The PDK used here is ASAP7 with modified .lib files: the timing, capacitance and power values were changed, while the .lef, .gds and wire RC files are unchanged. All results below are for the modified .lib, and differ from what the original PDK gives.

<file path="src/rtl/branch_resolver_pkg.sv">
// Shared definitions for the EX-stage branch resolver: FSM states and
// the bit positions of the one-hot branch opcode.
package branch_resolver_pkg;

   localparam int OP_WIDTH = 6;

   // One-hot br_op bit positions: {bgeu,bltu,bge,blt,bne,beq}
   localparam int OP_BEQ  = 0;
   localparam int OP_BNE  = 1;
   localparam int OP_BLT  = 2;
   localparam int OP_BGE  = 3;
   localparam int OP_BLTU = 4;
   localparam int OP_BGEU = 5;

   typedef enum logic [1:0] {
      ST_IDLE   = 2'd0,
      ST_FLUSH  = 2'd1,
      ST_SHADOW = 2'd2
   } br_state_e;

endpackage

</file>
<file path="src/rtl/branch_resolver_if.sv">
// EX-stage operands in, flush/redirect and rollback bundle out.
// master = pipeline side, slave = resolver.
interface branch_resolver_if
   import branch_resolver_pkg::*;
#(
   parameter int CNT_WIDTH = 32
);
   logic                 PL_stall;
   logic                 B_type_ex;
   logic [OP_WIDTH-1:0]  br_op_ex;
   logic [31:0]          rs1_data;
   logic [31:0]          rs2_data;
   logic [31:0]          pc_ex;
   logic [31:0]          imme_ex;
   logic                 prediction_ex;
   logic                 jalr_ex;
   logic [31:0]          jalr_target;
   logic [31:0]          jalr_pc_prediction_ex;

   logic                 corrected_result;
   logic                 PL_flush;
   logic [31:0]          redirect_pc;
   logic                 B_type_branch_failed;
   logic [OP_WIDTH-1:0]  br_op_branch_failed;
   logic [31:0]          pc_branch_failed;
   logic                 B_type_result_branch_failed;
   logic                 ras_rollback_pop;
   logic [CNT_WIDTH-1:0] branch_count;
   logic [CNT_WIDTH-1:0] mispredict_count;

   modport master (
      output PL_stall, B_type_ex, br_op_ex, rs1_data, rs2_data, pc_ex, imme_ex,
             prediction_ex, jalr_ex, jalr_target, jalr_pc_prediction_ex,
      input  corrected_result, PL_flush, redirect_pc, B_type_branch_failed,
             br_op_branch_failed, pc_branch_failed, B_type_result_branch_failed,
             ras_rollback_pop, branch_count, mispredict_count
   );

   modport slave (
      input  PL_stall, B_type_ex, br_op_ex, rs1_data, rs2_data, pc_ex, imme_ex,
             prediction_ex, jalr_ex, jalr_target, jalr_pc_prediction_ex,
      output corrected_result, PL_flush, redirect_pc, B_type_branch_failed,
             br_op_branch_failed, pc_branch_failed, B_type_result_branch_failed,
             ras_rollback_pop, branch_count, mispredict_count
   );

endinterface

</file>
<file path="src/rtl/branch_resolver_sat_counter.sv">
// Saturating up-counter: sticks at all-ones instead of wrapping.
module sat_counter #(
   parameter int WIDTH = 32
) (
   input  logic             clk,
   input  logic             rst,
   input  logic             inc_i,
   input  logic             clr_i,
   output logic [WIDTH-1:0] count_o
);

   logic [WIDTH-1:0] count_q;

   // Count up on inc_i, clear on clr_i, hold once all-ones is reached
   always_ff @(posedge clk or posedge rst) begin
      if (rst) begin
         count_q <= '0;
      end else if (clr_i) begin
         count_q <= '0;
      end else if (inc_i && (count_q != '1)) begin
         count_q <= count_q + 1'b1;
      end
   end

   assign count_o = count_q;

endmodule

</file>
<file path="src/rtl/branch_resolver.sv">
// EX-stage branch resolver: evaluates B-type outcomes and jalr targets,
// raises a one-cycle registered flush/redirect plus the rollback bundle
// on a mispredict, then ignores wrong-path EX contents for a shadow window.
module branch_resolver
   import branch_resolver_pkg::*;
#(
   parameter int CNT_WIDTH     = 32,
   parameter int SHADOW_CYCLES = 2
) (
   input logic               clk,
   input logic               rst,
   branch_resolver_if.slave  br
);

   localparam int SH_W = (SHADOW_CYCLES > 2) ? $clog2(SHADOW_CYCLES) : 1;
   localparam logic [SH_W-1:0] SH_INIT = SH_W'((SHADOW_CYCLES > 1) ? SHADOW_CYCLES - 1 : 0);

   br_state_e           state_q, state_d;
   logic [SH_W-1:0]     shadow_q, shadow_d;
   logic                flush_q, flush_d;
   logic [31:0]         redirect_q, redirect_d;
   logic                btype_fail_q, btype_fail_d;
   logic [OP_WIDTH-1:0] op_fail_q, op_fail_d;
   logic [31:0]         pc_fail_q, pc_fail_d;
   logic                res_fail_q, res_fail_d;
   logic                ras_pop_q, ras_pop_d;

   logic                eq, lt_s, lt_u;
   logic [OP_WIDTH-1:0] outcome_vec;
   logic                result;
   logic                acc, mp_b, mp_j;

   assign eq   = (br.rs1_data == br.rs2_data);
   assign lt_s = ($signed(br.rs1_data) < $signed(br.rs2_data));
   assign lt_u = (br.rs1_data < br.rs2_data);

   // Per-opcode outcome, selected by the one-hot opcode (zero opcode -> not taken)
   always_comb begin
      outcome_vec          = '0;
      outcome_vec[OP_BEQ]  = eq;
      outcome_vec[OP_BNE]  = !eq;
      outcome_vec[OP_BLT]  = lt_s;
      outcome_vec[OP_BGE]  = !lt_s;
      outcome_vec[OP_BLTU] = lt_u;
      outcome_vec[OP_BGEU] = !lt_u;
      result = br.B_type_ex && (|(outcome_vec & br.br_op_ex));
   end

   assign acc  = !br.PL_stall && (state_q == ST_IDLE);
   assign mp_b = acc && br.B_type_ex && (result != br.prediction_ex);
   assign mp_j = acc && br.jalr_ex && !br.B_type_ex &&
                 (br.jalr_target != br.jalr_pc_prediction_ex);

   // Next state and rollback bundle; the bundle defaults to zero so it lives one cycle
   always_comb begin
      state_d      = state_q;
      shadow_d     = shadow_q;
      flush_d      = 1'b0;
      redirect_d   = redirect_q;
      btype_fail_d = 1'b0;
      op_fail_d    = '0;
      pc_fail_d    = '0;
      res_fail_d   = 1'b0;
      ras_pop_d    = 1'b0;
      case (state_q)
         ST_IDLE: begin
            if (mp_b || mp_j) begin
               state_d      = ST_FLUSH;
               flush_d      = 1'b1;
               if (mp_b) begin
                  redirect_d = result ? (br.pc_ex + br.imme_ex) : (br.pc_ex + 32'd4);
               end else begin
                  redirect_d = br.jalr_target;
               end
               btype_fail_d = mp_b;
               op_fail_d    = mp_b ? br.br_op_ex : '0;
               pc_fail_d    = br.pc_ex;
               res_fail_d   = result;
               ras_pop_d    = mp_j;
            end
         end
         ST_FLUSH: begin
            if (SHADOW_CYCLES <= 1) begin
               state_d = ST_IDLE;
            end else begin
               state_d  = ST_SHADOW;
               shadow_d = SH_INIT;
            end
         end
         ST_SHADOW: begin
            if (shadow_q == '0) begin
               state_d = ST_IDLE;
            end else if (!br.PL_stall) begin
               shadow_d = shadow_q - SH_W'(1);
            end
         end
         default: state_d = ST_IDLE;
      endcase
   end

   // State, shadow counter and registered outputs
   always_ff @(posedge clk or posedge rst) begin
      if (rst) begin
         state_q      <= ST_IDLE;
         shadow_q     <= '0;
         flush_q      <= 1'b0;
         redirect_q   <= '0;
         btype_fail_q <= 1'b0;
         op_fail_q    <= '0;
         pc_fail_q    <= '0;
         res_fail_q   <= 1'b0;
         ras_pop_q    <= 1'b0;
      end else begin
         state_q      <= state_d;
         shadow_q     <= shadow_d;
         flush_q      <= flush_d;
         redirect_q   <= redirect_d;
         btype_fail_q <= btype_fail_d;
         op_fail_q    <= op_fail_d;
         pc_fail_q    <= pc_fail_d;
         res_fail_q   <= res_fail_d;
         ras_pop_q    <= ras_pop_d;
      end
   end

   sat_counter #(.WIDTH(CNT_WIDTH)) u_branch_cnt (
      .clk     (clk),
      .rst     (rst),
      .inc_i   (acc && (br.B_type_ex || br.jalr_ex)),
      .clr_i   (1'b0),
      .count_o (br.branch_count)
   );

   sat_counter #(.WIDTH(CNT_WIDTH)) u_mispredict_cnt (
      .clk     (clk),
      .rst     (rst),
      .inc_i   (mp_b || mp_j),
      .clr_i   (1'b0),
      .count_o (br.mispredict_count)
   );

   assign br.corrected_result            = result;
   assign br.PL_flush                    = flush_q;
   assign br.redirect_pc                 = redirect_q;
   assign br.B_type_branch_failed        = btype_fail_q;
   assign br.br_op_branch_failed         = op_fail_q;
   assign br.pc_branch_failed            = pc_fail_q;
   assign br.B_type_result_branch_failed = res_fail_q;
   assign br.ras_rollback_pop            = ras_pop_q;

endmodule
</file>
<file path="src/flat_wrapper.sv">
// flat-port wrapper written by rule: the top's interface ports become plain ports
module branch_resolver_flat import branch_resolver_pkg::*;
#(
   parameter int CNT_WIDTH     = 32,
   parameter int SHADOW_CYCLES = 2
)
  (clk, rst, br_PL_stall, br_B_type_ex, br_br_op_ex, br_rs1_data, br_rs2_data, br_pc_ex, br_imme_ex, br_prediction_ex, br_jalr_ex, br_jalr_target, br_jalr_pc_prediction_ex, br_corrected_result, br_PL_flush, br_redirect_pc, br_B_type_branch_failed, br_br_op_branch_failed, br_pc_branch_failed, br_B_type_result_branch_failed, br_ras_rollback_pop, br_branch_count, br_mispredict_count);
  branch_resolver_if #(.CNT_WIDTH(CNT_WIDTH)) br_i ();
  input logic clk;
  input logic rst;
  input wire logic [$bits(br_i.PL_stall)-1:0] br_PL_stall;
  input wire logic [$bits(br_i.B_type_ex)-1:0] br_B_type_ex;
  input wire logic [$bits(br_i.br_op_ex)-1:0] br_br_op_ex;
  input wire logic [$bits(br_i.rs1_data)-1:0] br_rs1_data;
  input wire logic [$bits(br_i.rs2_data)-1:0] br_rs2_data;
  input wire logic [$bits(br_i.pc_ex)-1:0] br_pc_ex;
  input wire logic [$bits(br_i.imme_ex)-1:0] br_imme_ex;
  input wire logic [$bits(br_i.prediction_ex)-1:0] br_prediction_ex;
  input wire logic [$bits(br_i.jalr_ex)-1:0] br_jalr_ex;
  input wire logic [$bits(br_i.jalr_target)-1:0] br_jalr_target;
  input wire logic [$bits(br_i.jalr_pc_prediction_ex)-1:0] br_jalr_pc_prediction_ex;
  output wire logic [$bits(br_i.corrected_result)-1:0] br_corrected_result;
  output wire logic [$bits(br_i.PL_flush)-1:0] br_PL_flush;
  output wire logic [$bits(br_i.redirect_pc)-1:0] br_redirect_pc;
  output wire logic [$bits(br_i.B_type_branch_failed)-1:0] br_B_type_branch_failed;
  output wire logic [$bits(br_i.br_op_branch_failed)-1:0] br_br_op_branch_failed;
  output wire logic [$bits(br_i.pc_branch_failed)-1:0] br_pc_branch_failed;
  output wire logic [$bits(br_i.B_type_result_branch_failed)-1:0] br_B_type_result_branch_failed;
  output wire logic [$bits(br_i.ras_rollback_pop)-1:0] br_ras_rollback_pop;
  output wire logic [$bits(br_i.branch_count)-1:0] br_branch_count;
  output wire logic [$bits(br_i.mispredict_count)-1:0] br_mispredict_count;
  assign br_i.PL_stall = br_PL_stall;
  assign br_i.B_type_ex = br_B_type_ex;
  assign br_i.br_op_ex = br_br_op_ex;
  assign br_i.rs1_data = br_rs1_data;
  assign br_i.rs2_data = br_rs2_data;
  assign br_i.pc_ex = br_pc_ex;
  assign br_i.imme_ex = br_imme_ex;
  assign br_i.prediction_ex = br_prediction_ex;
  assign br_i.jalr_ex = br_jalr_ex;
  assign br_i.jalr_target = br_jalr_target;
  assign br_i.jalr_pc_prediction_ex = br_jalr_pc_prediction_ex;
  assign br_corrected_result = br_i.corrected_result;
  assign br_PL_flush = br_i.PL_flush;
  assign br_redirect_pc = br_i.redirect_pc;
  assign br_B_type_branch_failed = br_i.B_type_branch_failed;
  assign br_br_op_branch_failed = br_i.br_op_branch_failed;
  assign br_pc_branch_failed = br_i.pc_branch_failed;
  assign br_B_type_result_branch_failed = br_i.B_type_result_branch_failed;
  assign br_ras_rollback_pop = br_i.ras_rollback_pop;
  assign br_branch_count = br_i.branch_count;
  assign br_mispredict_count = br_i.mispredict_count;
  branch_resolver #(.CNT_WIDTH(CNT_WIDTH), .SHADOW_CYCLES(SHADOW_CYCLES)) u_core (.clk(clk), .rst(rst), .br(br_i));
endmodule
</file>
<file path="config.mk">
export PLATFORM = asap7
export DESIGN_NAME = branch_resolver_flat
export DESIGN_NICKNAME = d
export VERILOG_FILES = /design/src/rtl/branch_resolver_pkg.sv /design/src/rtl/branch_resolver_if.sv /design/src/rtl/branch_resolver_sat_counter.sv /design/src/rtl/branch_resolver.sv /design/src/flat_wrapper.sv
export SDC_FILE = /design/constraint.sdc
export NUM_CORES = 1
export LEC_CHECK = 0
export ABC_AREA = 1
export BC_NLDM_LIB_FILES = /design/modified/asap7sc7p5t_AO_RVT_FF_nldm_211120.lib /design/modified/asap7sc7p5t_INVBUF_RVT_FF_nldm_220122.lib /design/modified/asap7sc7p5t_OA_RVT_FF_nldm_211120.lib /design/modified/asap7sc7p5t_SIMPLE_RVT_FF_nldm_211120.lib /design/modified/asap7sc7p5t_SEQ_RVT_FF_nldm_220123.lib
export BUFFER_PORTS_ARGS = -buffer_cell BUFx2_ASAP7_75t_R
export CAP_MARGIN = 20
export CORE_MARGIN = 1
export CORE_UTILIZATION = 30
export CORNER = BC
export DETAILED_ROUTE_END_ITERATION = 8
export PLACE_DENSITY = 0.64
export REMOVE_ABC_BUFFERS = 1
export SLEW_MARGIN = 20
export SYNTH_ARGS = -nofsm -noshare
export SYNTH_HDL_FRONTEND = slang
export SYNTH_SLANG_ARGS = --single-unit
</file>
<file path="constraint.sdc">
# times in ps, capacitances in fF
create_clock -name clk -period 330 [get_ports clk]
set_input_delay 49.5 -clock clk [delete_from_list [all_inputs] [get_ports clk]]
set_output_delay 49.5 -clock clk [all_outputs]
set_load 0.5 [all_outputs]
</file>
<file path="asap7_excerpts/config.mk">
# From asap7/config.mk (excerpt)
# A value set with ?= is a default, which the design's own settings replace.
export DONT_USE_CELLS          = *x1p*_ASAP7* *xp*_ASAP7*
export DONT_USE_CELLS          += SDF* ICG*
export IO_PLACER_H             ?= M4
export IO_PLACER_V             ?= M5
export MIN_ROUTING_LAYER       ?= M2
export MIN_CLK_ROUTING_LAYER   ?= M4
export MAX_ROUTING_LAYER       ?= M7
</file>
<file path="asap7_excerpts/tech.lef">
# From asap7/lef/asap7_tech_1x_201209.lef (excerpt)
LAYER M2
  TYPE ROUTING ;
  DIRECTION HORIZONTAL ;
  WIDTH 0.018 ;
  PITCH 0.045 0.036 ;
END M2
LAYER M3
  TYPE ROUTING ;
  DIRECTION VERTICAL ;
  PITCH 0.036 ;
  WIDTH 0.018 ;
END M3
LAYER M4
  TYPE ROUTING ;
  DIRECTION HORIZONTAL ;
  PITCH 0.048 ;
  WIDTH 0.024 ;
END M4
LAYER M5
  TYPE ROUTING ;
  DIRECTION VERTICAL ;
  PITCH 0.048 ;
  WIDTH 0.024 ;
END M5
LAYER M6
  TYPE ROUTING ;
  DIRECTION HORIZONTAL ;
  PITCH 0.064 ;
  WIDTH 0.032 ;
END M6
LAYER M7
  TYPE ROUTING ;
  DIRECTION VERTICAL ;
  PITCH 0.064 ;
  WIDTH 0.032 ;
  TYPE ROUTING ;
  DIRECTION VERTICAL ;
END M7
# From asap7/lef/asap7sc7p5t_28_R_1x_220121a.lef (excerpt)
SITE asap7sc7p5t
  CLASS CORE ;
  SIZE 0.054 BY 0.270 ;
END asap7sc7p5t
</file>
<file path="asap7_excerpts/setRC.tcl">
# From asap7/setRC.tcl (excerpt)
# kohm/um and fF/um, for estimates until the routed wires are extracted.
set_layer_rc -layer M2 -resistance 4.62311E-02 -capacitance 1.84542E-01
set_layer_rc -layer M3 -resistance 3.63251E-02 -capacitance 1.53955E-01
set_layer_rc -layer M4 -resistance 2.03083E-02 -capacitance 1.89434E-01
set_layer_rc -layer M5 -resistance 1.93005E-02 -capacitance 1.71593E-01
set_layer_rc -layer M6 -resistance 1.18619E-02 -capacitance 1.76146E-01
set_layer_rc -layer M7 -resistance 1.25311E-02 -capacitance 1.47030E-01
set_wire_rc -signal -resistance 3.23151E-02 -capacitance 1.73323E-01
set_wire_rc -clock -resistance 5.13971E-02 -capacitance 1.44549E-01
</file>
<file path="asap7_excerpts/modified/cells.lib">
/* modified .lib: these are not the original PDK's values */
/* Excerpt of the modified library that the flow read. Cells: for some kinds of gate, the type with
   the most instances after synthesis of run 1. Some cells of the worst setup path after synthesis
   of run 1 are included. Some of that path's arcs have their delay table, with only the index
   points near the path's slews and loads. Where several tables fit an arc's edges, the slowest sets
   its delay; tables that set no delay on this path are left out. Further tables are examples, with
   their first few index points only. Units and nominal conditions, the same in each file, are given
   once. Other cells, attributes and tables are omitted. */
/* /design/modified/asap7sc7p5t_AO_RVT_FF_nldm_211120.lib (modified) */
library (asap7sc7p5t_AO_RVT_FF_nldm_211120) {
  delay_model : table_lookup;
  capacitive_load_unit (1,ff);
  leakage_power_unit : "1pW";
  time_unit : "1ps";
  voltage_unit : "1V";
  nom_voltage : 0.77;
  lu_table_template (delay_template_7x7_x1) {
    variable_1 : input_net_transition;
    variable_2 : total_output_net_capacitance;
  }
  cell (AO21x1_ASAP7_75t_R) {
    area : 0.08748;
    leakage_power () {
      value : 54.13;
    }
    pin (Y) {
      direction : output;
      function : "(A1 * A2) + (B)";
      timing () {
        related_pin : "A1";
        timing_sense : positive_unate;
        timing_type : combinational;
        cell_rise (delay_template_7x7_x1) {
          index_1 ("5, 10, 20");
          index_2 ("0.72, 1.44, 2.88");
          values ( \
            "15.3819, 18.2195, 23.3021", \
            "16.4771, 19.3194, 24.3953", \
            "18.2905, 21.1848, 26.3146" \
          );
        }
      }
    }
    pin (A1) {
      direction : input;
      capacitance : 0.620008;
    }
    pin (A2) {
      direction : input;
      capacitance : 0.634173;
    }
    pin (B) {
      direction : input;
      capacitance : 0.634463;
    }
  }
}
/* /design/modified/asap7sc7p5t_INVBUF_RVT_FF_nldm_220122.lib (modified) */
library (asap7sc7p5t_INVBUF_RVT_FF_nldm_211120) {
  lu_table_template (delay_template_7x7_x1) {
    variable_1 : input_net_transition;
    variable_2 : total_output_net_capacitance;
  }
  cell (BUFx3_ASAP7_75t_R) {
    area : 0.08748;
    leakage_power () {
      value : 93.9348;
    }
    pin (Y) {
      direction : output;
      function : "A";
      timing () {
        related_pin : "A";
        timing_sense : positive_unate;
        timing_type : combinational;
        cell_rise (delay_template_7x7_x1) {
          index_1 ("20, 40");
          index_2 ("5.76, 11.52");
          values ( \
            "27.1246, 34.1258", \
            "32.0005, 39.1245" \
          );
        }
      }
    }
    pin (A) {
      direction : input;
      capacitance : 0.520135;
    }
  }
  cell (INVx1_ASAP7_75t_R) {
    area : 0.04374;
    leakage_power () {
      value : 22.179;
    }
    pin (Y) {
      direction : output;
      function : "!A";
      timing () {
        related_pin : "A";
        timing_sense : negative_unate;
        timing_type : combinational;
        cell_fall (delay_template_7x7_x1) {
          index_1 ("10, 20");
          index_2 ("0.72, 1.44, 2.88");
          values ( \
            "5.4967, 7.38114, 10.5738", \
            "6.9205, 9.44899, 13.3538" \
          );
        }
      }
    }
    pin (A) {
      direction : input;
      capacitance : 0.587996;
    }
  }
}
/* /design/modified/asap7sc7p5t_OA_RVT_FF_nldm_211120.lib (modified) */
library (asap7sc7p5t_OA_RVT_FF_nldm_211120) {
  lu_table_template (delay_template_7x7_x1) {
    variable_1 : input_net_transition;
    variable_2 : total_output_net_capacitance;
  }
  power_lut_template (power_template_7x7_x1) {
    variable_1 : input_transition_time;
    variable_2 : total_output_net_capacitance;
  }
  cell (OAI21x1_ASAP7_75t_R) {
    area : 0.11664;
    leakage_power () {
      value : 74.1754;
    }
    pin (Y) {
      direction : output;
      function : "(!A1 * !A2) + (!B)";
      timing () {
        related_pin : "B";
        timing_sense : negative_unate;
        timing_type : combinational;
        when : "(!A1 * A2)";
        cell_rise (delay_template_7x7_x1) {
          index_1 ("10, 20");
          index_2 ("0.72, 1.44");
          values ( \
            "5.36643, 6.58207", \
            "6.98357, 8.63704" \
          );
        }
      }
      internal_power () {
        related_pin : "B";
        when : "(!A1 * A2)";
        rise_power (power_template_7x7_x1) {
          index_1 ("5, 10");
          index_2 ("0.72, 1.44, 2.88");
          values ( \
            "0.345215, 0.35189, 0.361174", \
            "0.337218, 0.341246, 0.349756" \
          );
        }
      }
    }
    pin (A1) {
      direction : input;
      capacitance : 1.07811;
    }
    pin (A2) {
      direction : input;
      capacitance : 0.93866;
    }
    pin (B) {
      direction : input;
      capacitance : 1.19963;
    }
  }
}
/* /design/modified/asap7sc7p5t_SIMPLE_RVT_FF_nldm_211120.lib (modified) */
library (asap7sc7p5t_SIMPLE_RVT_FF_nldm_250407) {
  lu_table_template (delay_template_7x7) {
    variable_1 : input_net_transition;
    variable_2 : total_output_net_capacitance;
  }
  power_lut_template (power_template_7x7) {
    variable_1 : input_transition_time;
    variable_2 : total_output_net_capacitance;
  }
  cell (AND2x2_ASAP7_75t_R) {
    area : 0.08748;
    cell_leakage_power : 95.959;
    leakage_power () {
      value : 95.959;
    }
    pin (Y) {
      direction : output;
      function : "(A * B)";
    }
    pin (A) {
      direction : input;
      capacitance : 0.429801;
    }
    pin (B) {
      direction : input;
      capacitance : 0.438528;
    }
  }
  cell (AND3x1_ASAP7_75t_R) {
    area : 0.08748;
    pin (Y) {
      direction : output;
      function : "(A * B * C)";
      timing () {
        related_pin : "A";
        timing_sense : positive_unate;
        timing_type : combinational;
        cell_rise (delay_template_7x7) {
          index_1 ("10, 20, 40, 80");
          index_2 ("1.44, 2.88, 5.76");
          values ( \
            "19.3071, 23.6168, 31.3831", \
            "21.7781, 26.1014, 33.8633", \
            "25.1143, 29.549, 37.468", \
            "29.83, 34.218, 42.1125" \
          );
        }
      }
    }
    pin (A) {
      direction : input;
      capacitance : 0.496525;
    }
    pin (B) {
      direction : input;
      capacitance : 0.46546;
    }
    pin (C) {
      direction : input;
      capacitance : 0.490517;
    }
  }
  cell (MAJx2_ASAP7_75t_R) {
    area : 0.13122;
    cell_leakage_power : 125.764;
    leakage_power () {
      value : 125.764;
    }
    pin (Y) {
      direction : output;
      function : "(A * B) + (A * C) + (B * C)";
      timing () {
        related_pin : "A";
        timing_sense : positive_unate;
        timing_type : combinational;
        cell_rise (delay_template_7x7) {
          index_1 ("5, 10, 20");
          index_2 ("1.44, 2.88, 5.76");
          values ( \
            "17.7505, 20.4968, 25.1948", \
            "19.2933, 22.0353, 26.7219", \
            "22.345, 25.0789, 29.7545" \
          );
        }
      }
    }
    pin (A) {
      direction : input;
      capacitance : 0.607282;
    }
    pin (B) {
      direction : input;
      capacitance : 1.15064;
    }
    pin (C) {
      direction : input;
      capacitance : 0.990895;
    }
  }
  cell (NAND2x1_ASAP7_75t_R) {
    area : 0.08748;
    cell_leakage_power : 59.1485;
    leakage_power () {
      value : 59.1485;
    }
    pin (Y) {
      direction : output;
      function : "(!A) + (!B)";
      timing () {
        related_pin : "A";
        timing_sense : negative_unate;
        timing_type : combinational;
        cell_rise (delay_template_7x7) {
          index_1 ("5, 10, 20");
          index_2 ("0.72, 1.44");
          values ( \
            "12.4079, 15.6115", \
            "15.0304, 18.2531", \
            "19.6709, 23.5054" \
          );
        }
      }
    }
    pin (A) {
      direction : input;
      capacitance : 0.798445;
    }
    pin (B) {
      direction : input;
      capacitance : 0.799607;
    }
  }
  cell (NOR2x1_ASAP7_75t_R) {
    area : 0.08748;
    cell_leakage_power : 30.2761;
    leakage_power () {
      value : 30.2761;
    }
    pin (Y) {
      direction : output;
      function : "(!A * !B)";
      timing () {
        related_pin : "A";
        timing_sense : negative_unate;
        timing_type : combinational;
        cell_rise (delay_template_7x7) {
          index_1 ("5, 10, 20, 40, 80");
          index_2 ("0.72, 1.44, 2.88, 5.76");
          values ( \
            "6.38392, 8.16131, 11.6376, 18.5098", \
            "7.53061, 9.36473, 12.8585, 19.7526", \
            "9.00791, 11.1947, 15.0768, 22.0354", \
            "10.9933, 13.6839, 18.3284, 26.2511", \
            "13.3033, 16.9022, 22.8072, 32.4518" \
          );
        }
      }
      timing () {
        related_pin : "B";
        timing_sense : negative_unate;
        timing_type : combinational;
        cell_rise (delay_template_7x7) {
          index_1 ("5, 10, 20");
          index_2 ("0.72, 1.44, 2.88, 5.76");
          values ( \
            "5.55493, 7.3799, 10.8997, 17.8083", \
            "6.8362, 8.76999, 12.3185, 19.253", \
            "8.48044, 11.0693, 15.2226, 22.1915" \
          );
        }
      }
      internal_power () {
        related_pin : "B";
        rise_power (power_template_7x7) {
          index_1 ("5, 10, 20");
          index_2 ("0.72, 1.44, 2.88");
          values ( \
            "0.518672, 0.530658, 0.540299", \
            "0.505345, 0.515285, 0.528385", \
            "0.50299, 0.508033, 0.516388" \
          );
        }
      }
    }
    pin (A) {
      direction : input;
      capacitance : 0.773502;
    }
    pin (B) {
      direction : input;
      capacitance : 0.783975;
    }
  }
  cell (OR4x1_ASAP7_75t_R) {
    area : 0.10206;
    cell_leakage_power : 49.8518;
    leakage_power () {
      value : 49.8518;
    }
    pin (Y) {
      direction : output;
      function : "(A) + (B) + (C) + (D)";
      timing () {
        related_pin : "A";
        timing_sense : positive_unate;
        timing_type : combinational;
        cell_rise (delay_template_7x7) {
          index_1 ("5, 10");
          index_2 ("0.72, 1.44");
          values ( \
            "15.7078, 18.951", \
            "17.9522, 21.1993" \
          );
        }
      }
    }
    pin (A) {
      direction : input;
      capacitance : 0.479559;
    }
    pin (B) {
      direction : input;
      capacitance : 0.447961;
    }
    pin (C) {
      direction : input;
      capacitance : 0.447004;
    }
    pin (D) {
      direction : input;
      capacitance : 0.460223;
    }
  }
  cell (TIEHIx1_ASAP7_75t_R) {
    area : 0.04374;
    cell_leakage_power : 0.665931;
    leakage_power () {
      value : 0.665931;
    }
    pin (H) {
      direction : output;
      function : "1";
    }
  }
  cell (XOR2x2_ASAP7_75t_R) {
    area : 0.16038;
    cell_leakage_power : 154.566;
    leakage_power () {
      value : 154.566;
    }
    pin (Y) {
      direction : output;
      function : "(A * !B) + (!A * B)";
      timing () {
        related_pin : "A";
        timing_sense : non_unate;
        timing_type : combinational;
        cell_rise (delay_template_7x7) {
          index_1 ("5, 10, 20");
          index_2 ("1.44, 2.88, 5.76");
          values ( \
            "25.818, 28.7075, 33.6262", \
            "27.458, 30.3521, 35.2698", \
            "30.3102, 33.2067, 38.1275" \
          );
        }
      }
    }
    pin (A) {
      direction : input;
      capacitance : 0.776744;
    }
    pin (B) {
      direction : input;
      capacitance : 0.843757;
    }
  }
}
/* /design/modified/asap7sc7p5t_SEQ_RVT_FF_nldm_220123.lib (modified) */
library (asap7sc7p5t_SEQ_RVT_FF_nldm_220123) {
  lu_table_template (delay_template_7x7) {
    variable_1 : input_net_transition;
    variable_2 : total_output_net_capacitance;
  }
  power_lut_template (passive_power_template_7x1) {
    variable_1 : input_transition_time;
  }
  cell (DFFASRHQNx1_ASAP7_75t_R) {
    area : 0.37908;
    leakage_power () {
      value : 116.309;
    }
    pin (QN) {
      direction : output;
      function : "IQN";
      timing () {
        related_pin : "CLK";
        timing_sense : non_unate;
        timing_type : rising_edge;
        cell_fall (delay_template_7x7) {
          index_1 ("5, 10");
          index_2 ("2.88, 5.76");
          values ( \
            "83.2267, 100.374", \
            "85.9642, 103.106" \
          );
        }
      }
    }
    pin (CLK) {
      direction : input;
      capacitance : 0.367301;
      internal_power () {
        when : "(!D * !RESETN * !SETN * !QN)";
        rise_power (passive_power_template_7x1) {
          index_1 ("5, 10, 20");
          values ( \
            "0.30105, 0.296694, 0.292475" \
          );
        }
      }
    }
    pin (D) {
      direction : input;
      capacitance : 0.455103;
    }
    pin (RESETN) {
      direction : input;
      capacitance : 0.586124;
    }
    pin (SETN) {
      direction : input;
      capacitance : 0.850056;
    }
    ff (IQN,IQNN) {
      clear : "!SETN";
      clocked_on : "CLK";
      next_state : "!D";
      preset : "!RESETN";
    }
  }
}
</file>
# results with the modified .lib
# ---- Yosys cells after proc, flatten, opt, wreduce, memory -nomap -nowiden
# Cells that the tools add are included.
dict set report op_classes {
  eq_ne 9
  add_sub_neg 5
  reduce_logical 22
  mux 21
  magnitude_cmp 2
  bitwise 1
}
# cell count
set ops {}
lappend ops {{two-way mux 32 bit} 4}
lappend ops {{adder 32 x 1 -> 32 bit (second input constant)} 2}
lappend ops {{less-than comparator 32 bit} 2}
lappend ops {{!= test 32 bit (second input constant)} 2}
lappend ops {{adder 32 x 3 -> 32 bit (second input constant)} 1}
lappend ops {{adder 32 bit} 1}
lappend ops {{== test 32 bit} 1}
lappend ops {{!= test 32 bit} 1}
lappend ops {{two-way mux 6 bit} 3}
lappend ops {{logical AND 1 bit} 10}
lappend ops {{two-way mux 1 bit} 10}
lappend ops {{bitwise AND 6 bit} 1}
lappend ops {{one-hot mux 2 bit (3 select lines)} 1}
lappend ops {{OR reduction 6 bit} 1}
lappend ops {{logical NOT 1 bit} 5}
lappend ops {{two-way mux 2 bit} 2}
lappend ops {{!= test 2 bit (second input constant)} 2}
lappend ops {{AND reduction 2 bit} 2}
lappend ops {{== test 2 x 1 -> 1 bit (second input constant)} 1}
lappend ops {{== test 2 bit (second input constant)} 1}
lappend ops {{logical NOT 2 bit} 1}
lappend ops {{logical OR 1 bit} 2}
lappend ops {{one-hot mux 1 bit (2 select lines)} 1}
lappend ops {{nonzero test 2 bit} 1}
lappend ops {{other kinds (2)} 2}
dict set report totals {
  out_inout_bits 139
  in_bits 204
  register_bits 141
  wordCells 71
}

# ---- Depth between registers and ports, before layout
# Gate-level depths: netlist of run 1.
dict set report depth {
  depth_word 10
  depth_mapped 22
  mapped_depth_nobuf 21
}

# ---- Cells and area by module
# Synthesis of run 1 repeated with hierarchy kept, for this count alone.
dict set report hier_totals {
  cells_unflattened 1964
  hier_area_um2 220.391
}
# mod seq_area_each_um2 instances area_per_inst_um2 cells_per_inst
set by_module_without_submodules {}
lappend by_module_without_submodules {branch_resolver 29.189 1 142.767 1338}
lappend by_module_without_submodules {sat_counter 12.131 2 38.812 313}

# ---- Worst setup path before layout of run 1
# OpenSTA, ideal clock, no wires.
dict set report synth_path {
  kind {reg2reg}
  start {register u_core.u_mispredict_cnt.count_q[0], in the netlist u_core.u_mispredict_cnt.count_o[0]}
  end {register u_core.u_mispredict_cnt.count_q[21], in the netlist u_core.u_mispredict_cnt.count_o[21]}
  required_ps 303.0
  t_arrival_ps 315.0
  stages_incl_launch_ff 17
  n_path_buf 1
  slack_ps -12.0
  setup_ps 27.0
  period_less_slack_ps 342.0
  cell_sequence {DFFASRHQNx1 -> NOR2x1 -> AND3x1 -> AND3x1 -> AND3x1 -> INVx1 -> NOR2x1 -> INVx1 -> NOR2x1 -> INVx1 -> NOR2x1 -> AND3x1 -> INVx2 -> NOR2x1 -> BUFx3 -> OAI21x1 -> OAI21x1}
}
dict set report synth_via {
  elab_chain_cells 2
  elab_cells_between_ends 3
  cone_classes {add/sub: 1; eq/ne: 1; reduce/logical: 1}
}
# item line_no
set synth_lines {}
lappend synth_lines {{start, declared} branch_resolver_sat_counter.sv:12} ;# logic [WIDTH-1:0] count_q;
lappend synth_lines {{start signal, assigned} branch_resolver_sat_counter.sv:21} ;# count_q <= count_q + 1'b1;
lappend synth_lines {{branches (longest 2 deep; another with adder 32 x 1 -> 32 bit)} --}
# Several ways; the timed one is not identified.
# A chain may end at the register's enable or synchronous reset.

# ---- Final worst setup path of run 1
dict set report layout_path {
  start {register u_core.u_branch_cnt.count_q[1], in the netlist u_core.u_branch_cnt.count_o[1]}
  end {register u_core.u_branch_cnt.count_q[23], in the netlist u_core.u_branch_cnt.count_o[23]}
}
dict set report layout_via {
  elab_chain_cells 2
  elab_cells_between_ends 3
  cone_classes {add/sub: 1; eq/ne: 1; reduce/logical: 1}
}
# item line_no
set layout_lines {}
lappend layout_lines {{start, declared} branch_resolver_sat_counter.sv:12}
lappend layout_lines {{start signal, assigned} branch_resolver_sat_counter.sv:21}
lappend layout_lines {{branches (longest 2 deep; another with adder 32 x 1 -> 32 bit)} --}
# Several ways; the timed one is not identified.

# ---- Use of the excerpt's cells after synthesis of run 1
# cell count total_area_um2
set synth_cell_usage {}
lappend synth_cell_usage {NOR2x1 408 35.692}
lappend synth_cell_usage {INVx1 387 16.927}
lappend synth_cell_usage {OAI21x1 174 20.295}
lappend synth_cell_usage {DFFASRHQNx1 141 53.450}
lappend synth_cell_usage {XOR2x2 124 19.887}
lappend synth_cell_usage {AND2x2 105 9.185}
lappend synth_cell_usage {AND3x1 85 7.436}
lappend synth_cell_usage {NAND2x1 64 5.599}
lappend synth_cell_usage {AO21x1 36 3.149}
lappend synth_cell_usage {BUFx3 18 1.575}
lappend synth_cell_usage {MAJx2 12 1.575}
lappend synth_cell_usage {OR4x1 5 0.510}
lappend synth_cell_usage {TIEHIx1 1 0.044}
lappend synth_cell_usage {{other types (22)} 222 27.367}
lappend synth_cell_usage {total 1782 202.691}

# ---- Slew, load and delay along the worst setup path after synthesis of run 1
# OpenSTA, ideal clock, no wires.
dict set report synth_launch {
  kind {reg2reg}
  launch_clock_arrival_ps 0.0
}
# cell arc edge_in_out input_slew_ps load_cap_fF arc_delay_ps t_out_ps
set synth_arcs {}
lappend synth_arcs {DFFASRHQNx1 {CLK to QN} {rise to fall} 0.0 3.20 82.4 82.4}
lappend synth_arcs {NOR2x1 {A to Y} {fall to rise} 50.5 1.64 15.2 97.6}
lappend synth_arcs {AND3x1 {A to Y} {rise to rise} 19.3 1.64 22.2 119.8}
lappend synth_arcs {AND3x1 {A to Y} {rise to rise} 14.1 1.64 20.9 140.8}
lappend synth_arcs {AND3x1 {A to Y} {rise to rise} 14.2 1.80 21.4 162.2}
lappend synth_arcs {INVx1 {A to Y} {rise to fall} 15.0 0.78 6.4 168.6}
lappend synth_arcs {NOR2x1 {B to Y} {fall to rise} 7.3 1.80 8.9 177.5}
lappend synth_arcs {INVx1 {A to Y} {rise to fall} 17.6 1.56 9.3 186.8}
lappend synth_arcs {NOR2x1 {A to Y} {fall to rise} 11.2 1.80 10.5 197.2}
lappend synth_arcs {INVx1 {A to Y} {rise to fall} 15.1 1.57 8.7 206.0}
lappend synth_arcs {NOR2x1 {B to Y} {fall to rise} 10.6 3.06 12.9 218.9}
lappend synth_arcs {AND3x1 {A to Y} {rise to rise} 20.4 3.44 27.7 246.6}
lappend synth_arcs {INVx2 {A to Y} {rise to fall} 24.1 1.74 7.5 254.0}
lappend synth_arcs {NOR2x1 {B to Y} {fall to rise} 9.0 3.23 12.9 266.9}
lappend synth_arcs {BUFx3 {A to Y} {rise to rise} 20.6 10.78 33.4 300.3}
lappend synth_arcs {OAI21x1 {A1 to Y} {rise to fall} 32.8 1.20 9.3 309.6}
lappend synth_arcs {OAI21x1 {B to Y} {fall to rise} 13.4 0.46 5.4 315.0}
dict set report synth_path_end {
  t_arrival_ps 315.0
  required_ps 303.0
  slack_ps -12.0
}

# results with the modified .lib
==> results of run 1 <==
==> stage by stage <==
stage / std cells / hold WS (ps) / setup TNS (ps)
after global routing: 2725 / 2.04 / -5.54
final: 2725 / 4.02 / 0
after global placement: 2589 / 58.3 / -524
after CTS: 2712 / 0.0224 / 0
after detailed placement: 2589 / 57.1 / -777
after floorplan: 1879 / 42.5 / -5335
==> layer usage <==
layer	vias to the layer above	global-route usage, %	wire length [um]
M7	-	0	0
M6	0	0	0
M5	0	2.37	208
M4	222	3.23	509
M3	828	16.7	2590
M2	8831	17.3	1950
M1	6612	-	-
==> cells by family after synthesis <==
kind of cell               synth area share, %
and+or+nand+nor                           33.2
buffers and inverters                     10.9
AOI/OAI and AO/OA                         16.0
DFF                                       26.4
other                                   0.0216
adders and majority gates                0.878
xor gates and xnor gates                  12.7
==> final timing paths <==
path	startpoint	slack, ps	end
setup / recovery	u_core.u_branch_cnt.count_o[1]$_DFFE_PP0P_	5	u_core.u_branch_cnt.count_o[23]$_DFFE_PP0P_
hold / removal	br_pc_ex[22]	4	u_core.br.pc_branch_failed[22]$_DFF_PP0_
setup reg to reg	u_core.u_branch_cnt.count_o[1]$_DFFE_PP0P_	5	u_core.u_branch_cnt.count_o[23]$_DFFE_PP0P_
hold reg to reg	u_core.u_mispredict_cnt.count_o[31]$_DFFE_PP0P_	61	u_core.u_mispredict_cnt.count_o[31]$_DFFE_PP0P_
max in group asynchronous	rst	198	u_core.br.redirect_pc[10]$_DFFE_PP0P_
min in group asynchronous	rst	16	u_core.u_branch_cnt.count_o[1]$_DFFE_PP0P_
==> synthesized netlist by cell type, drive strengths merged (33+ instances only) <==
cell type    n
NOR2       416
OAI21      174
AO21        36
DFFASRHQN  141
XOR2       127
INV        408
AND2       105
AOI21       35
NAND2       73
BUF         43
XNOR2       33
AND3        85
==> repair_timing <==
item                                    CTS  global route
hold buffers                             88             1
setup buffers                             3             9
endpoints found under the setup margin   13            52
pin swaps                                 0             5
gates resized for setup                   2            21
gates cloned                              0             3
endpoints found under the hold margin    99             1
==> worst max-delay path: stages, from the launching register on <==
cell	delay [ps]
DFFASRHQNx1	78
NOR2x1	13
AND3x1	20
AND3x1	20
AND3x1	20
AND3x1	24
AND4x1	26
AND3x4	21
NOR2x2	13
BUFx6f	24
AND2x2	15
XOR2x2	24
==> where the power goes <==
group / internal [mW] / total (mW) / leakage (nW) / switching [mW]
Sequential: 0.590 / 0.652 / 9.11 / 0.0621
Clock: 0.688 / 0.952 / 4.98 / 0.264
Combinational: 0.684 / 1.29 / 110 / 0.607
Total: 1.96 / 2.90 / 124 / 0.933
==> registers in the layout (all words and copies together), names as in the netlist <==
name	flops
u_core.br.pc_branch_failed	32
u_core.br.redirect_pc	32
u_core.u_branch_cnt.count_o	32
u_core.u_mispredict_cnt.count_o	32
u_core.br.br_op_branch_failed	6
u_core.state_q	2
u_core.br.B_type_branch_failed	1
u_core.br.B_type_result_branch_failed	1
u_core.br.PL_flush	1
u_core.br.ras_rollback_pop	1
u_core.shadow_q	1
==> layout make-up <==
type                       count  area share [%]
clock buffer                  22            2.40
clock inverter                10           0.302
inverter                     408            6.86
multi-input combinational   1190            48.1
sequential                   141            20.1
tap                          238            2.61
tie                          141            2.32
timing repair buffer         575            17.3
==> implementation parameters, run 1 <==
Parameter                              Value

Cells and area
  Register cell area after layout    53.5 um2
  Commonest cells after routing, fill and taps aside    432 x BUFx2, 405 x NOR2x1, 384 x INVx1
  Fraction of layout cells with a size suffix above 1    38.4%
  Number of diodes    0
  Final net count    2679
  Utilization of the core after routing    40.0%
  Most common library cell in the layout ignoring fill and taps    BUFx2
  Synthesis-to-finish area growth    31.1%
  Multi-input logic area    128 um2
  Post-route cell area    266 um2
  Filler cells    3370

Min path
  Depth of the worst hold-timing path    4
  Worst min-delay path class    in2reg

GRT
  Overflow left after global routing    0
  Via count of the first global-routing pass    16.1k
  Global-route usage over all layers    8.14%
  Global-route wire length before repair    8.17 mm
  Maximum number of pins on one net before global-route repair    51

Drt
  Routed wirelength normalized by instance count    1.93 um
  Number of design rule violations left after detail routing    0
  Remaining antenna violation count after routing    0
  Initial DRC count    227
  Drt via density    6.05
  Total iterations of the first detailed-routing run    4
  Sum of routed wire length over all layers    5.25 mm
  Total number of vias    16.5k

Place
  Pre-CTS setup slack    -13.8 ps
  Global placer's final weighted congestion    0.602
  DP Area    250 um2
  DP HPWL    4.45 mm
  PortBufs    342

Synthesis
  Top area cells in the synthesized netlist    DFFASRHQNx1 26%, NOR2x1 18%, OAI21x1 10%
  Number of storage elements in the synthesis netlist    141
  Post-synth top area cell    DFFASRHQNx1
  Yosys warnings    1
  Area share of the leading cell type in the synthesized netlist    26.4%
  Synth Instances    1782
  Prevailing post-synth register cell    DFFASRHQNx1
  Syn avg cell area    0.114 um2
  Proportion of register bits with asynchronous set or reset after synthesis    100%
  Sequential share of the synthesized area    26.4%
  Post-Syn Area    203 um2
  Synth unique cells    35

Clock tree
  Clock slew at reported path FFs    13 ps
  Clock network latency to the later pin of the worst-skew pair    79 ps
  Maximum buffer depth of the clock tree    2
  Number of CTS-inserted buffers    17
  CTS root buffer    BUFx8
  Number of H-tree levels    4
  TritonCTS clock tree    built
  Clock Sink Count    141

Worst setup path
  Type of the worst setup path    reg2reg
  Top fanout value on the critical path    5
  CP startpoint kind    flop
  Worst Path Arrival    377 ps
  CP endpoint kind    flop
  R2R cell count    11
  Critical path required time    381 ps

Floorplanning
  Core Box Area    665 um2
  Starting density of the core    30.5%
  Floorplan die height    28.0 um
  Horiz. Die Dim    28.0 um
  I/O pin count    343
  Rows    95
  Die Footprint    784 um2

Power
  Power density over the cells    10900 nW/um2
  LEAKAGE    124 nW
  Worst vdd rail ir drop    4.59 mV
  Overall power consumption    2.90 mW

Run
  Maximum Capacitance Violations    0

Timing
  Unrepaired setup endpoints after global routing    true
  Maximum clock frequency    3070 MHz
  Final worst setup slack    4.68 ps
  Endpoints failing setup    0
  Final clock period utilization by the worst path    98.6%
  Final hold violations    0
  Worst-case headroom to the max-slew limit    62.2%
  Post-route minimum period    325 ps
  Setup Skew    6.71 ps
  Max Slew Vio Count    0
  Slew at the pin with the worst max-slew slack    121 ps

Run status
  Outcome    finished clean
Note: power is estimated with default switching activity, not from simulation.
==> run 2, diff against run 1 <==
--- a/config.mk
+++ b/config.mk
@@ -18,4 +18,6 @@
 export SLEW_MARGIN = 20
 export SYNTH_ARGS = -nofsm -noshare
 export SYNTH_HDL_FRONTEND = slang
+export SYNTH_HIERARCHICAL = 1
+export SYNTH_MINIMUM_KEEP_SIZE = 0
 export SYNTH_SLANG_ARGS = --single-unit
# results with the modified .lib
==> run 2 against run 1 <==
- clock skew rose by 6.8 ps
- design area up 5.0%
- sequential share of layout area decreased by 0.97 points
- count of clock-buffer cells in the layout increased by 1
- die area grew 8.1%
- synthesized area up 8.7%
- combinational power shrank 14%
- synthesized cell count is 10% higher
- total power fell by 6.1%
- critical path depth is 3 higher
- fmax increased by 4.4%
- final cell count grew 6.2%
==> implementation parameters, run 2 <==
Parameter                              Value

GRT
  M4 track utilization from global routing    3.35% (+0.13 points)
  Via count of the first global-routing pass    16.2k (+0.51%)
  Most congested layer reported by global routing    M2
  GR Util M2    17.1% (-0.23 points)
  Maximum number of pins on one net before global-route repair    51 (unchanged)
  Overflow left after global routing    0 (unchanged)
  Global-route usage over all layers    8.07% (-0.068 points)
  Global-route wire length before repair    8.55 mm (+4.7%)
  GR M3 Demand/Resource    16.2% (-0.47 points)

Worst setup path
  Longest individual stage delay on the worst path    30 ps (-48 ps)
  Crit. path cell count    14 (+3)
  Worst reg2reg path startpoint    u_core/u_mispredict_cnt/count_o[18]$_DFFE_PP0P_
  First element of the critical path    br_rs2_data[19]
  Most numerous cell on the critical path    NOR2x1
  CP max-delay cell    XOR2x2
  Top fanout value on the critical path    4 (-1)
  Crit-path cells    BUFx2 > XOR2x2 > NOR2x1 > NAND2x1 > NOR2x1 > NAND2x2 > BUFx3 > OAI21x1 > OAI21x1 > NOR3x1 > INVx2 > NOR2x1 > NOR2x2 > BUFx2
  Worst Path Arrival    262 ps (-115 ps)
  CP endpoint kind    primary output
  Type of the worst setup path    in2out
  CP startpoint kind    primary input
  Top Family by Delay on Critical Path    simple AND/OR/NAND/NOR gates
  R2R cell count    8 (-3)
  Critical path required time    281 ps (-101 ps)
  Number of buffers and inverters on the critical path    4 (+3)

Drt
  Remaining antenna violation count after routing    0 (unchanged)
  Sum of routed wire length over all layers    5.63 mm (+7.2%)
  Initial DRC count    196 (-14%)
  Routed wirelength normalized by instance count    1.94 um (+0.96%)
  Drt via density    5.87 (-3.0%)
  Number of design rule violations left after detail routing    0 (unchanged)
  Total number of vias    17.0k (+3.0%)
  Total iterations of the first detailed-routing run    4 (unchanged)

Place
  Global placer's final weighted congestion    0.576 (-4.4%)
  DP HPWL    4.79 mm (+7.6%)
  PortBufs    342 (unchanged)
  DP Area    266 um2 (+6.5%)

Power
  Worst vdd rail ir drop    4.95 mV (+7.8%)
  LEAKAGE    120 nW (-2.9%)
  Power density over the cells    9740 nW/um2 (-11%)

Synthesis
  Synth unique cells    36 (+2.9%)
  Number of storage elements in the synthesis netlist    141 (unchanged)
  Post-synth top area cell    DFFASRHQNx1
  Synth Instances    1964 (+10%)
  Library cell with the highest instance count after synthesis    NOR2x1
  Area share of the leading cell type in the synthesized netlist    24.3% (-2.1 points)
  Synth cell count leaders    590 x NOR2x1, 422 x INVx1, 141 x DFFASRHQNx1, 124 x OAI21x1, 113 x NAND2x1
  Syn avg cell area    0.112 um2 (-1.3%)
  Yosys warnings    35 (+34)
  Prevailing post-synth register cell    DFFASRHQNx1
  Sequential share of the synthesized area    24.3% (-2.1 points)
  Proportion of register bits with asynchronous set or reset after synthesis    100% (unchanged)
  Top area cells in the synthesized netlist    DFFASRHQNx1 24%, NOR2x1 23%, INVx1 8.4%
  Post-Syn Area    220 um2 (+8.7%)

Cells and area
  Synthesis-to-finish area growth    26.6%
  Final net count    2835 (+5.8%)
  Filler cells    3848 (+14%)
  Fraction of layout cells with a size suffix above 1    34.3% (-4.2 points)
  Post-route cell area    279 um2 (+5.0%)
  Commonest cells after routing, fill and taps aside    590 x NOR2x1, 423 x BUFx2, 421 x INVx1
  Multi-input logic area    143 um2 (+12%)
  Register cell area after layout    53.5 um2 (unchanged)
  Most common library cell in the layout ignoring fill and taps    NOR2x1
  Number of diodes    0 (unchanged)

Run
  Maximum Capacitance Violations    0 (unchanged)

Timing
  Final clock period utilization by the worst path    94.4% (-4.2 points)
  Unrepaired setup endpoints after global routing    false
  Maximum clock frequency    3210 MHz (+4.4%)
  Final hold violations    0 (unchanged)
  Setup Skew    13.5 ps (+6.75 ps)
  Final worst hold slack    4.14 ps (+0.118 ps)
  Slew at the pin with the worst max-slew slack    162 ps (+41.2 ps)
  Post-route minimum period    312 ps (-13.8 ps)
  Worst-case headroom to the max-slew limit    49.3% (-13 points)
  Max Slew Vio Count    0 (unchanged)
  Endpoints failing setup    0 (unchanged)

Clock tree
  Clock Sink Count    141 (unchanged)
  Clock network latency to the later pin of the worst-skew pair    83 ps (+4 ps)
  Number of H-tree levels    4 (unchanged)
  Number of CTS-inserted buffers    17 (unchanged)
  Clock slew at reported path FFs    13 ps (about the same)
  CTS root buffer    BUFx8
  TritonCTS clock tree    built
  Maximum buffer depth of the clock tree    2 (unchanged)

Min path
  Launch instance of the worst min-delay path    br_PL_stall
  Depth of the worst hold-timing path    5 (+1)
  Worst min-delay path class    in2reg

Floorplanning
  Floorplan die height    29.1 um (+4.0%)
  Core Box Area    730 um2 (+9.9%)
  Die Footprint    847 um2 (+8.1%)
  Starting density of the core    30.2% (-0.32 points)
  Rows    100 (+5.3%)
  I/O pin count    343 (unchanged)
  Horiz. Die Dim    29.1 um (+4.0%)

Run status
  Outcome    finished clean
==> run 2: cell count changes in the layout (fill, tap and decap cells not counted), moves of 13 or more <==
cell / previous run / this run
OAI21x1: 174 / 124
AO21x1: 36 / 23
NOR3x1: 19 / 47
NOR2x2: 12 / 29
AND3x1: 83 / 38
INVx2: 24 / 8
NAND2x1: 64 / 110
XOR2x2: 124 / 111
INVx1: 384 / 421
NOR2x1: 405 / 590
AND2x2: 104 / 88
OAI22x1: 13 / 42
==> run 2: worst min-delay path, delay by kind of cell <==
kind | cells | cell delay, ps
buf+inv | 3 | 24
compound gates | 1 | 17
simple gates | 1 | 16
==> run 2: worst paths after layout <==
kind,slack [ps],end
max,18,br_corrected_result
min,4,u_core/shadow_q$_DFFE_PP0P_
max reg2reg,23,u_core/u_mispredict_cnt/count_o[25]$_DFFE_PP0P_
min reg2reg,71,u_core/shadow_q$_DFFE_PP0P_
max in group asynchronous,227,u_core/br.pc_branch_failed[27]$_DFF_PP0_
min in group asynchronous,7,u_core/u_mispredict_cnt/count_o[6]$_DFFE_PP0P_
==> run 2: logic make-up after synthesis <==
family / Yosys count / share of synthesized area, %
other: 4 / 0.0794
AO/OA/AOI/OAI: 250 / 13.3
XOR/XNOR: 145 / 10.6
buffers and inverters: 476 / 11.1
flip-flops: 141 / 24.3
adder cells (fa/ha/maj): 13 / 0.807
AND/OR/NAND/NOR: 935 / 39.9
==> run 2: repair_timing <==
action / 4_1_cts / 5_1_grt
gates resized for setup: 1 / 2
pin swaps: 0 / 6
hold buffers: 77 / 2
hold endpoints to repair: 120 / 2
setup buffers: 1 / 2
endpoints found under the setup margin: 1 / 1
==> run 2: report_power, final <==
group / internal, mW / leakage (nW) / switching, mW / total, mW
clock network: 0.714 / 5.11 / 0.270 / 0.983
logic: 0.561 / 106 / 0.551 / 1.11
registers: 0.558 / 9.14 / 0.0658 / 0.624
==> run 2: final cells by class <==
class,count,share of cell area (%)
clock buffers,23,2.36
clock inverters,9,0.266
inverters,428,6.75
multi-input cells,1343,51.1
flip-flops and latches,141,19.2
well taps,251,2.62
tie cells,147,2.30
repair buffers,552,15.5
==> run 2: metrics by stage <==
step | utilization, % | TNS [ps] | power [mW] | setup WS, ps | cells
2_1_floorplan | - | -7472 | 1.32 | -145 | 2059
3_3_place_gp | 36.4 | -1971 | 1.73 | -34.8 | 2783
3_5_place_dp | 36.4 | -2199 | 1.73 | -38.6 | 2783
4_1_cts | 38.2 | 0 | 2.74 | 1.68 | 2892
5_1_grt | 38.2 | 0 | 2.84 | 1.24 | 2894
6_report | 38.2 | 0 | 2.72 | 18.5 | 2894
==> run 2: routing by layer <==
layer  vias to the layer above  wire (um)
M2                        8938       2150
M7                           -          0
M3                         772       2720
M6                           0          0
M1                        7031          -
M4                         244        495
M5                           0        257
==> run 3, diff against run 2 <==
--- a/config.mk
+++ b/config.mk
@@ -6,12 +6,14 @@
 export NUM_CORES = 1
 export LEC_CHECK = 0
 export ABC_AREA = 1
+export ABC_CLOCK_PERIOD_IN_PS = 330
 export BC_NLDM_LIB_FILES = /design/modified/asap7sc7p5t_AO_RVT_FF_nldm_211120.lib /design/modified/asap7sc7p5t_INVBUF_RVT_FF_nldm_220122.lib /design/modified/asap7sc7p5t_OA_RVT_FF_nldm_211120.lib /design/modified/asap7sc7p5t_SIMPLE_RVT_FF_nldm_211120.lib /design/modified/asap7sc7p5t_SEQ_RVT_FF_nldm_220123.lib
 export BUFFER_PORTS_ARGS = -buffer_cell BUFx2_ASAP7_75t_R
 export CAP_MARGIN = 20
 export CORE_MARGIN = 1
 export CORE_UTILIZATION = 30
 export CORNER = BC
+export CTS_BUF_LIST = BUFx16f_ASAP7_75t_R
 export DETAILED_ROUTE_END_ITERATION = 8
 export PLACE_DENSITY = 0.64
 export REMOVE_ABC_BUFFERS = 1
# results with the modified .lib
==> run 3 against run 2 <==
- total power shrank 1.4%
- combinational power barely moved
- wire length down 0.78%
- flip-flop and latch count did not move
==> implementation parameters, run 3 (synthesis gave the netlist of run 2 again) <==
Parameter                              Value

Timing
  Max Slew Vio Count    0 (unchanged)
  Endpoints failing setup    0 (unchanged)
  Final hold violations    0 (unchanged)
  Worst-case headroom to the max-slew limit    48.8% (-0.50 points)
  Slew at the pin with the worst max-slew slack    164 ps (+1.61 ps)
  Post-route minimum period    324 ps (+12.0 ps)
  Setup Skew    9.15 ps (-4.31 ps)
  Final worst setup slack    6.46 ps (-12.0 ps)
  Maximum clock frequency    3090 MHz (-3.7%)
  Final clock period utilization by the worst path    98.0% (+3.6 points)

Cells and area
  Most common library cell in the layout ignoring fill and taps    NOR2x1
  Fraction of layout cells with a size suffix above 1    32.8% (-1.5 points)
  Number of diodes    0 (unchanged)
  Synthesis-to-finish area growth    24.8%
  Commonest cells after routing, fill and taps aside    590 x NOR2x1, 424 x INVx1, 361 x BUFx2
  Final net count    2779 (-2.0%)
  Final non-filler cell total    2838 (-1.9%)

Power
  LEAKAGE    119 nW (-1.3%)
  Worst vdd rail ir drop    5.83 mV (+18%)
  Power density over the cells    9740 nW/um2 (about the same)

Worst setup path
  Worst Path Arrival    274 ps (+12 ps)
  CP startpoint kind    primary input
  Last element of the critical path    br_corrected_result
  Most numerous cell on the critical path    NOR2x1
  Crit. path cell count    15 (+1)
  Critical path required time    281 ps (about the same)
  First element of the critical path    br_rs2_data[19]
  Top fanout value on the critical path    4 (unchanged)
  Crit-path cells    BUFx2 > XOR2x2 > NOR2x1 > NAND2x1 > NOR2x1 > NAND2x2 > BUFx3 > OAI21x1 > OAI21x1 > NOR3x1 > INVx2 > BUFx6f > NOR2x1 > NOR2x2 > BUFx3
  Number of buffers and inverters on the critical path    5 (+1)
  Longest individual stage delay on the worst path    30 ps (about the same)
  CP max-delay cell    XOR2x2
  Worst reg2reg path startpoint    u_core/u_mispredict_cnt/count_o[18]$_DFFE_PP0P_
  Terminus of the critical flop-to-flop path    u_core/u_mispredict_cnt/count_o[25]$_DFFE_PP0P_
  CP endpoint kind    primary output
  R2R cell count    8 (unchanged)
  Top Family by Delay on Critical Path    simple AND/OR/NAND/NOR gates
  Type of the worst setup path    in2out
  Register-to-register setup slack    25 ps (+2 ps)

Drt
  Remaining antenna violation count after routing    0 (unchanged)
  Routed wirelength normalized by instance count    1.97 um (+1.2%)
  Sum of routed wire length over all layers    5.58 mm (-0.78%)
  Initial DRC count    194 (-1.0%)
  Drt via density    5.87 (about the same)
  Total iterations of the first detailed-routing run    4 (unchanged)
  Number of design rule violations left after detail routing    0 (unchanged)
  Total number of vias    16.7k (-1.9%)

Clock tree
  Clock slew at reported path FFs    12 ps (about the same)
  TritonCTS clock tree    built
  CTS root buffer    BUFx16f
  Number of H-tree levels    4 (unchanged)
  Clock Sink Count    141 (unchanged)
  Maximum buffer depth of the clock tree    2 (unchanged)
  Clock network latency to the later pin of the worst-skew pair    64 ps (-19 ps)
  Number of CTS-inserted buffers    17 (unchanged)

Run
  Maximum Capacitance Violations    0 (unchanged)

Run status
  Outcome    finished clean

Place
  Global placer's final weighted congestion    0.576 (unchanged)
  PortBufs    342 (unchanged)
  DP HPWL    4.79 mm (unchanged)
  Pre-CTS setup slack    -38.6 ps (unchanged)
  Cells after DPL    2783 (unchanged)

GRT
  Via count of the first global-routing pass    15.8k (-2.0%)
  Global-route usage over all layers    8.00% (-0.064 points)
  Global-route wire length before repair    8.47 mm (-0.92%)
  Overflow left after global routing    0 (unchanged)
  Maximum number of pins on one net before global-route repair    51 (unchanged)

Min path
  Worst min-delay path class    in2reg
  Depth of the worst hold-timing path    3 (-2)
  Launch instance of the worst min-delay path    br_br_op_ex[2]

Floorplanning
  Starting density of the core    30.2% (unchanged)
  Core Box Area    730 um2 (unchanged)
  Horiz. Die Dim    29.1 um (unchanged)
  Die Footprint    847 um2 (unchanged)
  Rows    100 (unchanged)
  Floorplan die height    29.1 um (unchanged)
  I/O pin count    343 (unchanged)
## run 3: worst min-delay path, delay by kind of cell
kind | cells | cell delay (ps)
and+or+nand+nor | 1 | 10
buffers and inverters | 2 | 26
## run 3: what timing repair did
item | in CTS | in global routing
hold buffers | 20 | 0
gates resized for setup | 1 | 6
setup buffers | 1 | 4
endpoints found under the setup margin | 1 | 11
pin swaps | 0 | 6
hold endpoints to repair | 46 | 0
## run 3: metal layers
layer / track usage, % / part of all wire (%) / wire, um
M2: 17.1 / 39 / 2170
M3: 16.0 / 48 / 2680
M6: 0 / 0 / 0
M4: 3.50 / 8.7 / 483
M7: 0 / 0 / 0
M5: 2.55 / 4.5 / 252
## run 3: worst min path at each step
stage,endpoint,slack (ps)
final,u_core/br.br_op_branch_failed[2]$_DFF_PP0_,5
after CTS,u_core/br.pc_branch_failed[20]$_DFF_PP0_,0.01
after floorplan,u_core/br.pc_branch_failed[2]$_DFF_PP0_,43
after global routing,u_core/br.br_op_branch_failed[2]$_DFF_PP0_,1
after global placement,u_core/br.PL_flush$_DFF_PP0_,61
after detailed placement,u_core/br.PL_flush$_DFF_PP0_,61
## run 3: layout make-up
class                   instances  area [um2]
inverters                     428        18.9
fillers                      3869         455
multi-input cells            1343         143
well taps                     251        7.32
clock buffers                  20        6.42
repair buffers                496        39.2
tie cells                     147        6.43
clock inverters                12       0.875
flip-flops and latches        141        53.5
## run 3: stage by stage
stage	total power, mW	cell area, um2	setup TNS [ps]	utilization (%)	hold WS (ps)
final	2.68	275	0	37.7	5.38
after global routing	2.80	275	-0.625	37.7	1.38
after CTS	2.71	275	0	37.6	0.0117
after detailed placement	1.73	266	-2199	36.4	61.1
after global placement	1.73	266	-1971	36.4	60.7
after floorplan	1.32	221	-7472	-	43.0
## run 3: power breakdown
| part | switching, mW | total [mW] | internal (mW) |
|---|---|---|---|
| combinational | 0.547 | 1.10 | 0.548 |
| sequential | 0.0656 | 0.624 | 0.559 |
| clock | 0.270 | 0.961 | 0.691 |
| total | 0.883 | 2.68 | 1.80 |
